**config.mk**
```make
export PLATFORM = asap7
export DESIGN_NAME = data_mem_ctrl
export DESIGN_NICKNAME = d
export VERILOG_FILES = /design/src/rtl/data_mem_ctrl.sv
export SDC_FILE = /design/constraint.sdc
export NUM_CORES = 1
export LEC_CHECK = 0
export BUFFER_PORTS_ARGS = -buffer_cell BUFx3_ASAP7_75t_R
export CAP_MARGIN = 20
export CORE_MARGIN = 1
export CORE_UTILIZATION = 42
export CORNER = BC
export DETAILED_ROUTE_END_ITERATION = 10
export PLACE_DENSITY = 0.73
export SLEW_MARGIN = 0
export SYNTH_ARGS = -nofsm -noshare
export SYNTH_HDL_FRONTEND = slang
export SYNTH_SLANG_ARGS = --single-unit
```
**constraint.sdc**
```tcl
# times in ps, capacitances in fF
create_clock -name clk -period 525 [get_ports clk]
set_clock_uncertainty 10 [all_clocks]
set_input_delay 52.5 -clock clk [delete_from_list [all_inputs] [get_ports clk]]
set_output_delay 52.5 -clock clk [all_outputs]
set_load 1 [all_outputs]
```
**src/rtl/data_mem_ctrl.sv**
```systemverilog
// data_mem_ctrl: MEM-stage load/store controller bridging the pipeline to a multi-cycle backing memory.
// Latency: request registered one edge after the MEM cycle; load data valid when MemReady rises (2 cycles minimum).
// Backpressure: MemReady drops combinationally on a new access and stays low until ack or timeout abort.
module data_mem_ctrl #(
    parameter int ADDR_W  = 32,
    parameter int DATA_W  = 32,
    parameter int TIMEOUT = 16
) (
    input  logic              clk,
    input  logic              rst,
    input  logic              MemReadM,
    input  logic              MemWriteM,
    input  logic [ADDR_W-1:0] ALUOutM,
    input  logic [DATA_W-1:0] WriteDataM,
    output logic [DATA_W-1:0] ReadDataM,
    output logic              MemReady,
    output logic              MemErr,
    output logic              mem_req,
    output logic              mem_we,
    output logic [ADDR_W-1:0] mem_addr,
    output logic [DATA_W-1:0] mem_wdata,
    input  logic              mem_ack,
    input  logic [DATA_W-1:0] mem_rdata
);

    // Counter is one bit wider than needed so it never wraps on the terminating edge.
    localparam int                CNT_W    = $clog2(TIMEOUT) + 1;
    localparam logic [CNT_W-1:0] LAST_CNT = CNT_W'(TIMEOUT - 1);

    typedef enum logic [1:0] {
        IDLE = 2'd0,
        BUSY = 2'd1,
        DONE = 2'd2
    } state_t;

    state_t           state;
    state_t           nextState;
    logic [CNT_W-1:0] waitCnt;
    logic             timeoutFlag;

    logic             acc;
    logic             mis;
    logic             startAcc;
    logic             ackDone;
    logic             timeoutHit;

    // A store and a load in the same cycle is resolved as a store further down;
    // misalignment only matters when some access is actually requested.
    assign acc = MemReadM | MemWriteM;
    assign mis = acc & (ALUOutM[1:0] != 2'b00);

    // State register.
    always_ff @(posedge clk) begin
        if (rst) begin
            state <= IDLE;
        end else begin
            state <= nextState;
        end
    end

    // Next-state and pipeline-facing status; reset forces the pipeline free and fault-free.
    always_comb begin
        nextState  = state;
        startAcc   = 1'b0;
        ackDone    = 1'b0;
        timeoutHit = 1'b0;
        MemReady   = 1'b1;
        MemErr     = 1'b0;
        case (state)
            IDLE: begin
                if (mis) begin
                    // Faulting access is reported and dropped; pipeline keeps moving.
                    MemErr = 1'b1;
                end else if (acc) begin
                    // Stall in the same cycle so the MEM instruction is held.
                    MemReady  = 1'b0;
                    startAcc  = 1'b1;
                    nextState = BUSY;
                end
            end
            BUSY: begin
                MemReady = 1'b0;
                // Ack takes priority over a timeout reached in the same cycle.
                if (mem_ack) begin
                    ackDone   = 1'b1;
                    nextState = DONE;
                end else if (waitCnt == LAST_CNT) begin
                    timeoutHit = 1'b1;
                    nextState  = DONE;
                end
            end
            DONE: begin
                // One release cycle; MEM inputs are ignored so the instruction is not re-issued.
                MemErr    = timeoutFlag;
                nextState = IDLE;
            end
            default: begin
                nextState = IDLE;
            end
        endcase
        if (rst) begin
            MemReady   = 1'b1;
            MemErr     = 1'b0;
            startAcc   = 1'b0;
            ackDone    = 1'b0;
            timeoutHit = 1'b0;
            nextState  = IDLE;
        end
    end

    // Backing-memory request: captured at start and held stable until ack or abort.
    always_ff @(posedge clk) begin
        if (rst) begin
            mem_req   <= 1'b0;
            mem_we    <= 1'b0;
            mem_addr  <= '0;
            mem_wdata <= '0;
        end else if (startAcc) begin
            mem_req   <= 1'b1;
            mem_we    <= MemWriteM;
            mem_addr  <= {ALUOutM[ADDR_W-1:2], 2'b00};
            mem_wdata <= WriteDataM;
        end else if (ackDone || timeoutHit) begin
            mem_req   <= 1'b0;
        end
    end

    // Wait-cycle counter: zeroed on entry to BUSY, counts every BUSY cycle.
    always_ff @(posedge clk) begin
        if (rst) begin
            waitCnt <= '0;
        end else if (startAcc) begin
            waitCnt <= '0;
        end else if (state == BUSY) begin
            waitCnt <= waitCnt + CNT_W'(1);
        end
    end

    // Timeout flag: set on abort, reported during DONE, cleared on leaving DONE.
    always_ff @(posedge clk) begin
        if (rst) begin
            timeoutFlag <= 1'b0;
        end else if (timeoutHit) begin
            timeoutFlag <= 1'b1;
        end else if (state == DONE) begin
            timeoutFlag <= 1'b0;
        end
    end

    // Load data: updated only by completed or aborted reads; stores leave it alone.
    always_ff @(posedge clk) begin
        if (rst) begin
            ReadDataM <= '0;
        end else if (ackDone && !mem_we) begin
            ReadDataM <= mem_rdata;
        end else if (timeoutHit && !mem_we) begin
            ReadDataM <= '0;
        end
    end

endmodule

```
==> out/results.txt, run 1 <==
Via count: 4588
DIE WIDTH: 13.89 µm
Inserted Diodes: 0
Post-CTS Resized: 0
Commonest non-fill, non-tap cell in the layout: BUFx3
Fin crit share: 0.7095
Hold Vio Cnt, Final: 0
CP required: 557 ps
Hold depth: 2
Max-slew violation count: 0
RSZ-0062 raised after global routing: no
Synth cell types: 24
Post-DRT Antenna Nets: 0
Vias in the first global route: 4483
WP data arrival: 404 ps
Placed inst area: 76.06 µm²
Least-Margin Pin Slew: 194.8 ps
First-pass GRT wire length: 2.164 mm
Core footprint: 137.3 µm²
Post-synthesis cell area: 59.38 µm²
Reg2Reg Depth: 4
Port Buf Inserts: 198
Layout Nets: 718
GPL Wtd Cong: 0.5518
Synth area leader: DFFHQNx1
Leakage power: 0.04971 µW
CP Launch Type: register
Post-Synthesis Cells: 441
Fill count: 699
DP HPWL: 1.036 mm
Remaining Overflow, GRT: 0
Htree depth: 3
CTS Buf Count: 9
DR WL/cell: 1.970 µm
PwrDens: 8117 nW/µm²
Clock sinks: 104
Critical path capture point type: register
VDD IR max: 2.679 mV
Min Tclk post-route: 372.5 ps
CTS tree: done
Max cap viols: 0
Die area: 192.9 µm²
Ys Warns: 1
Final setup TNS: 0 ps
Die height: 13.89 µm
Final Instance Area: 78.27 µm²
Routed wire length: 1.393 mm
I/O pins: 201
Synth top area share: 0.5107
Vias per cell: 6.489
Area grow syn2layout: 31.80%
Worst-Skew Late Latency: 49 ps
CTS root buf: BUFx4
Commonest cells after routing, fill and taps aside: BUFx3, DFFHQNx1, INVx1, OA211x2, AO21x1
Drc violations: 0
Largest net degree at the start of global routing: 69
Worst slew margin: 0.3913
Fin cells: 707
Seq/Total Area, Yosys: 0.5107
Final setup viols: 0
Syn avg cell area: 0.1347 µm²
Buffer levels on the longest clock path: 2
Placed cell count: 691
DRT Pass-1 Iters: 3
Setup CP Type: reg2reg
Core Rows: 43
Worst-path fanout max: 66
Area contributors post-synth: DFFHQNx1, OA211x2, AO21x1
Clock slew at reported path FFs: 22 ps
Worst min path class: in2reg
FF+latch count, synth: 104
Fmax: 2685 MHz
Status: completed
Initial DRC Count: 117
Initial cell density of the core: 0.4325
Share of cells above drive strength 1: 0.4670
Overall Global Routing Usage: 0.08715
==> through the flow <==
step	setup slack (ps)	hold slack, ps	power (µW)	utilization
3_5_place_dp	168.6	33.40	447.3	0.5540
2_1_floorplan	342.0	34.53	402.7	-
4_1_cts	170.6	2.221	637.3	0.5700
5_1_grt	137.7	0.008285	650.7	0.5700
3_3_place_gp	174.3	33.47	446.0	0.5540
6_report	152.5	3.732	635.3	0.5700
==> what timing repair did <==
action                    in CTS  in global routing
setup buffers                  0                  0
hold endpoints to repair       2                  0
hold buffers                   1                  0
==> flip-flops by register name, summed over array words and instances (netlist names) <==
name	flops
timeoutFlag	1
mem_req	1
mem_we	1
waitCnt	5
mem_wdata	32
ReadDataM	32
mem_addr	30
state	2
==> where the power goes <==
part	leakage [µW]	internal, µW	switching, µW
registers	0.0170	317	4.75
logic	0.0309	67.4	45.6
clock network	0.00183	99.5	100
==> cell usage after synthesis, drive strengths merged <==
cell type,n
OAI21,1
OR4,2
DFFHQN,104
TIELO,1
OA211,65
AO21,65
AOI21,1
BUF,37
INV,103
NOR2,3
AO22,32
OA21,2
NAND2,5
NOR3,1
AND2,2
OA31,2
OR3,3
XNOR2,1
OR2,1
OAI22,2
AND3,8
==> cell type report <==
class                           instances  area, µm²  area share
Tap cell                               86      2.508     0.03204
Timing Repair Buffer                  201      17.57      0.2245
Inverter                              103      4.505     0.05756
Clock inverter                          2     0.1895    0.002422
Sequential cell                       104      30.33      0.3875
Multi-Input combinational cell        196      21.14      0.2701
Tie cell                                2    0.08748    0.001118
Clock buffer                           13      1.939     0.02478
==> routing by layer <==
layer	up-vias	routed length, µm	global-route usage
M7	-	0	0
M6	0	0	0
M5	0	121	0.05223
M4	142	132	0.03570
M3	324	635	0.1642
M2	2301	503	0.1790
M1	1821	-	-
==> kinds of logic after synthesis <==
kind of cell,Yosys count,share of synthesized area
AOI/OAI and AO/OA,170,0.3138
xor gates and xnor gates,1,0.002701
buffers and inverters,140,0.1326
DFF,104,0.5107
other,1,0.0007366
and+or+nand+nor,25,0.03953
==> worst max-delay path, cell delays in order (launching register included) <==
cell	delay [ps]
DFFHQNx1	55
OA211x2	92
NAND2x2	116
AND2x2	37
OA211x2	21
==> worst paths after layout <==
| kind | startpoint | endpoint | slack, ps |
|---|---|---|---|
| max | state[1] | waitCnt[2] | 153 |
| min reg2reg | ReadDataM[30] | ReadDataM[30] | 34 |
| max reg2reg | state[1] | waitCnt[2] | 153 |
| min | mem_rdata[3] | ReadDataM[3] | 4 |
No activity file was read; power rests on OpenSTA's default activity.
==> run 2: changes to the inputs <==
==> constraint.sdc (replaced) <==
# times in ps, capacitances in fF
create_clock -name clk -period 350 [get_ports clk]
set_clock_uncertainty 10 [all_clocks]
set_input_delay 35 -clock clk [delete_from_list [all_inputs] [get_ports clk]]
set_output_delay 35 -clock clk [all_outputs]
set_load 1 [all_outputs]
==> out/results.txt, run 2 (synthesis gave the netlist of run 1 again) <==
Status: completed
Placed cell count: 693
Multi-input logic area: 21.14 µm²
DP HPWL: 1.017 mm
Share of cells above drive strength 1: 0.5610
CTS tree: done
Post-CTS Resized: 0
Vias per cell: 6.294
WL M2: 536 µm
Buffer levels on the longest clock path: 2
Inserted Diodes: 0
Port Buf Inserts: 198
Htree depth: 3
Clock slew at reported path FFs: 24 ps
Fmax: 4328 MHz
CP required: 379 ps
I/O pins: 201
Commonest non-fill, non-tap cell in the layout: BUFx3
Hold Vio Cnt, Final: 0
Largest net degree at the start of global routing: 69
CTS Buf Count: 9
Drc violations: 0
Setup crit end: ReadDataM[27]
Max cap viols: 0
VDD IR max: 4.121 mV
Max-slew violation count: 0
RSZ-0062 raised after global routing: no
Initial DRC Count: 100
Clock sinks: 104
Delay-heaviest family, CP: simple AND/OR/NAND/NOR gates
CTS root buf: BUFx4
Initial cell density of the core: 0.4325
Max incr delay on CP: 67 ps
Final setup TNS: 0 ps
Placed inst area: 76.30 µm²
Via count: 5287
WP data arrival: 260 ps
Reg2reg setup slack: 119 ps
M4 wire length: 139 µm
Critical path capture point type: register
Hold depth: 3
Worst-path fanout max: 32
First-pass GRT wire length: 2.396 mm
Die area: 192.9 µm²
Crit path buf inv count: 1
Min Tclk post-route: 231.0 ps
Fill count: 690
Critical R2R Capture: ReadDataM[27]
Commonest cells after routing, fill and taps aside: BUFx3, BUFx2, DFFHQNx1, INVx1
CP Launch Type: register
Final setup viols: 0
Area grow syn2layout: 47.71%
Vias in the first global route: 5202
Setup CP Type: reg2reg
GPL Wtd Cong: 0.5854
DR WL/cell: 1.805 µm
Fin cells: 840
Core footprint: 137.3 µm²
Fin util: 0.6388
Least-Margin Pin Slew: 128.1 ps
Worst-Skew Late Latency: 49 ps
Remaining Overflow, GRT: 0
Layout Nets: 850
Die height: 13.89 µm
Worst min path class: in2reg
WP depth: 4
Leakage power: 0.05534 µW
Routed wire length: 1.516 mm
Worst slew margin: 0.5996
Core Rows: 43
PwrDens: 10910 nW/µm²
WL M3: 708 µm
Final Instance Area: 87.71 µm²
Post-CTS setup buffers: 0
DIE WIDTH: 13.89 µm
Most frequent cell on the critical path: AND3x1
DRT Pass-1 Iters: 6
Power, Total: 957.2 µW
Cts hold-fix bufs: 131
Register area: 30.33 µm²
Biggest regs: ReadDataM: 32 flops, mem_wdata: 32 flops, mem_addr: 30 flops
Worst path cell trace: INVx1, AND3x1, AND3x1, AO22x1
Reg2Reg Depth: 4
Crit-path slowest cell: AND3x1
Fin crit share: 0.6601
Post-DRT Antenna Nets: 0
Worst r2r src: state[0]
Critical Path Source: state[0]
Overall Global Routing Usage: 0.09544
==> run 2: cell types whose count changed in the layout (fill, tap and decap cells not counted), sizes merged <==
cell / previous run / this run
BUF: 214 / 346
INV: 105 / 106
==> run 2: worst register-to-register path: cells and delay by family, from the launching register on <==
kind,cells,stage delay (ps)
and+or+nand+nor,2,94
AOI/OAI and AO/OA,1,41
buffers and inverters,1,21
DFF,1,55
==> run 2: worst min path at each step <==
stage	startpoint	end	slack (ps)
final	ALUOutM[21]	mem_addr[21]	3
after floorplan	rst	state[0]	20
after detailed placement	ReadDataM[29]	ReadDataM[29]	34
after global placement	ReadDataM[17]	ReadDataM[17]	33
after CTS	ALUOutM[13]	mem_addr[13]	2
after global routing	ALUOutM[14]	mem_addr[14]	0.4
==> run 2: where the power goes <==
part	switching, µW	total (µW)	internal, µW
Clock	150	269	119
Sequential	7.44	484	476
Combinational	78.2	204	126
Total	236	957	721
==> run 2: layout make-up <==
cell class,count,share of cell area
inverter,103,0.05136
clock buffer,13,0.01845
multi-input combinational,196,0.2410
tie,2,0.0009973
clock inverter,3,0.002826
tap,86,0.02859
sequential,104,0.3457
timing repair buffer,333,0.3110
==> run 2: through the flow <==
step / setup WS, ps / hold slack (ps)
final: 119.0 / 3.260
after floorplan: 167.0 / 19.73
after detailed placement: 123.1 / 33.55
after CTS: 122.4 / 2.294
after global routing: 110.1 / 0.3772
after global placement: 127.7 / 33.42
==> run 2: metal layers <==
layer,up-vias,track usage,part of all wire
M1,2086,-,-
M2,2679,0.1968,0.35
M3,385,0.1878,0.47
M4,137,0.02647,0.092
M5,0,0.05886,0.087
M6,0,0,0
M7,-,0,0
==> run 3: changes to the inputs <==
==> constraint.sdc (replaced) <==
# times in ps, capacitances in fF
create_clock -name clk -period 220 [get_ports clk]
set_clock_uncertainty 10 [all_clocks]
set_input_delay 22 -clock clk [delete_from_list [all_inputs] [get_ports clk]]
set_output_delay 22 -clock clk [all_outputs]
set_load 1 [all_outputs]
==> out/results.txt, run 3 (synthesis gave the netlist of run 1 again) <==
CTS Buf Count: 9
Htree depth: 3
GRT M2 Usage: 0.1962
Post-DRT Antenna Nets: 0
Worst-path fanout max: 6
Power share of the clock group: 0.317
Vias per cell: 6.168
Overall Global Routing Usage: 0.09962
Final setup viols: 0
Biggest regs: ReadDataM: 32 flops, mem_wdata: 32 flops, mem_addr: 30 flops
M4 Usage GRT: 0.03796
Area grow syn2layout: 61.80%
CP required: 188 ps
Worst min path class: in2reg
VDD IR max: 7.359 mV
Worst-Skew Late Latency: 49 ps
Port Buf Inserts: 198
Commonest non-fill, non-tap cell in the layout: BUFx2
DP HPWL: 1.051 mm
Clock slew at reported path FFs: 22 ps
Via count: 5810
Hold path startpoint: WriteDataM[17]
Remaining Overflow, GRT: 0
Drc violations: 0
Routed wire length: 1.674 mm
CP Launch Type: register
Initial DRC Count: 90
Final Instance Area: 96.08 µm²
RSZ-0062 raised after global routing: no
Reg2Reg Depth: 7
First-pass GRT wire length: 2.488 mm
Clock sinks: 104
Max cap viols: 0
CTS root buf: BUFx4
Gr busiest metal: M3
Placed cell count: 699
Critical R2R Capture: ReadDataM[27]
Reg2reg setup slack: 14 ps
Initial cell density of the core: 0.4325
Die height: 13.89 µm
Largest net degree at the start of global routing: 69
Flop pwr share: 0.464
DR WL/cell: 1.777 µm
Vias in the first global route: 5281
Leakage power: 0.06200 µW
Sw Share: 0.2342
Status: completed
Final setup TNS: 0 ps
I/O pins: 201
DRT Pass-1 Iters: 2
Least-Margin Pin Slew: 127.8 ps
M3 Usage GRT: 0.2033
Post-CTS Resized: 0
CTS tree: done
PwrDens: 17250 nW/µm²
Core Rows: 43
Worst r2r src: state[0]
Layout Nets: 953
DIE WIDTH: 13.89 µm
Hold depth: 4
Share of cells above drive strength 1: 0.6133
Core footprint: 137.3 µm²
Critical path capture point type: output port
Switching pwr: 388.1 µW
Fmax: 4705 MHz
Min Tclk post-route: 212.5 ps
Inserted Diodes: 0
WP data arrival: 181 ps
Commonest cells after routing, fill and taps aside: BUFx2, BUFx3, DFFHQNx1, INVx1
Fin crit share: 0.9661
Worst slew margin: 0.6007
Buffer levels on the longest clock path: 2
Fin cells: 942
GPL Wtd Cong: 0.5699
Logic pwr share: 0.219
Placed inst area: 77.06 µm²
Setup CP Type: reg2out
Total internal power: 1269 µW
Die area: 192.9 µm²
Hold Vio Cnt, Final: 0
Hold Path Sink: mem_wdata[17]
Max-slew violation count: 0
Fin util: 0.6998
## run 3: changes by cell type in the layout (fill, tap and decap cells not counted), sizes merged
| cell | delta |
|---|---|
| BUF | +103 |
| INV | -1 |
## run 3: worst max path at each step
stage               startpoint             to  cells after the start  slack [ps]
floorplan             state[0]  mem_wdata[10]                      6          37
global placement      state[0]  ReadDataM[27]                      6          33
detailed placement    state[0]  ReadDataM[31]                      6          30
CTS                   state[1]         MemErr                      6           7
global route          state[1]         MemErr                      6        0.09
finish                state[1]         MemErr                      6           7
## run 3: per-layer routing
metal	part of all wire	vias to the layer above	routed length, µm
M7	0	-	0
M6	0	0	0
M5	0.073	0	122
M4	0.091	142	153
M3	0.50	419	831
M2	0.34	2958	567
M1	-	2291	-
## run 3: layout make-up
cell class              instances  area [µm²]
clock buffers                  13       2.260
repair buffers                436       35.11
fillers                       631       41.22
tie cells                       2     0.08748
inverters                     103       4.505
flip-flops and latches        104       30.33
well taps                      86       2.508
multi-input cells             196       21.14
clock inverters                 2      0.1458
## run 3: per-stage QoR
step           total power [µW]  worst slack, ps  hold slack, ps
6_report                   1657            7.464           3.620
5_1_grt                    1696          0.08826           1.244
4_1_cts                    1623            7.415          -21.15
3_5_place_dp               1073            29.58           22.02
3_3_place_gp               1071            32.62           21.33
2_1_floorplan             960.9            37.01           6.734
## run 3: timing repair
action                                 CTS  global route
setup buffers                            0             0
endpoints found under the hold margin   99            42
hold buffers                           144            84
## run 3: power by group through the flow
| stage | Combinational, µW | Clock, µW | Sequential (µW) |
|---|---|---|---|
| floorplan | 164 | 0 | 797 |
| CTS | 326 | 528 | 769 |
| finish | 363 | 525 | 769 |
| global placement | 274 | 0 | 797 |
| global route | 377 | 548 | 770 |
| detailed placement | 276 | 0 | 797 |
## run 3: worst max-delay path, stage by stage (launching register included)
cell and delay, ps:
DFFHQNx1 41, BUFx3 19, OA21x2 18, INVx1 7, OAI22x1 10, AND3x1 21
BUFx3 14
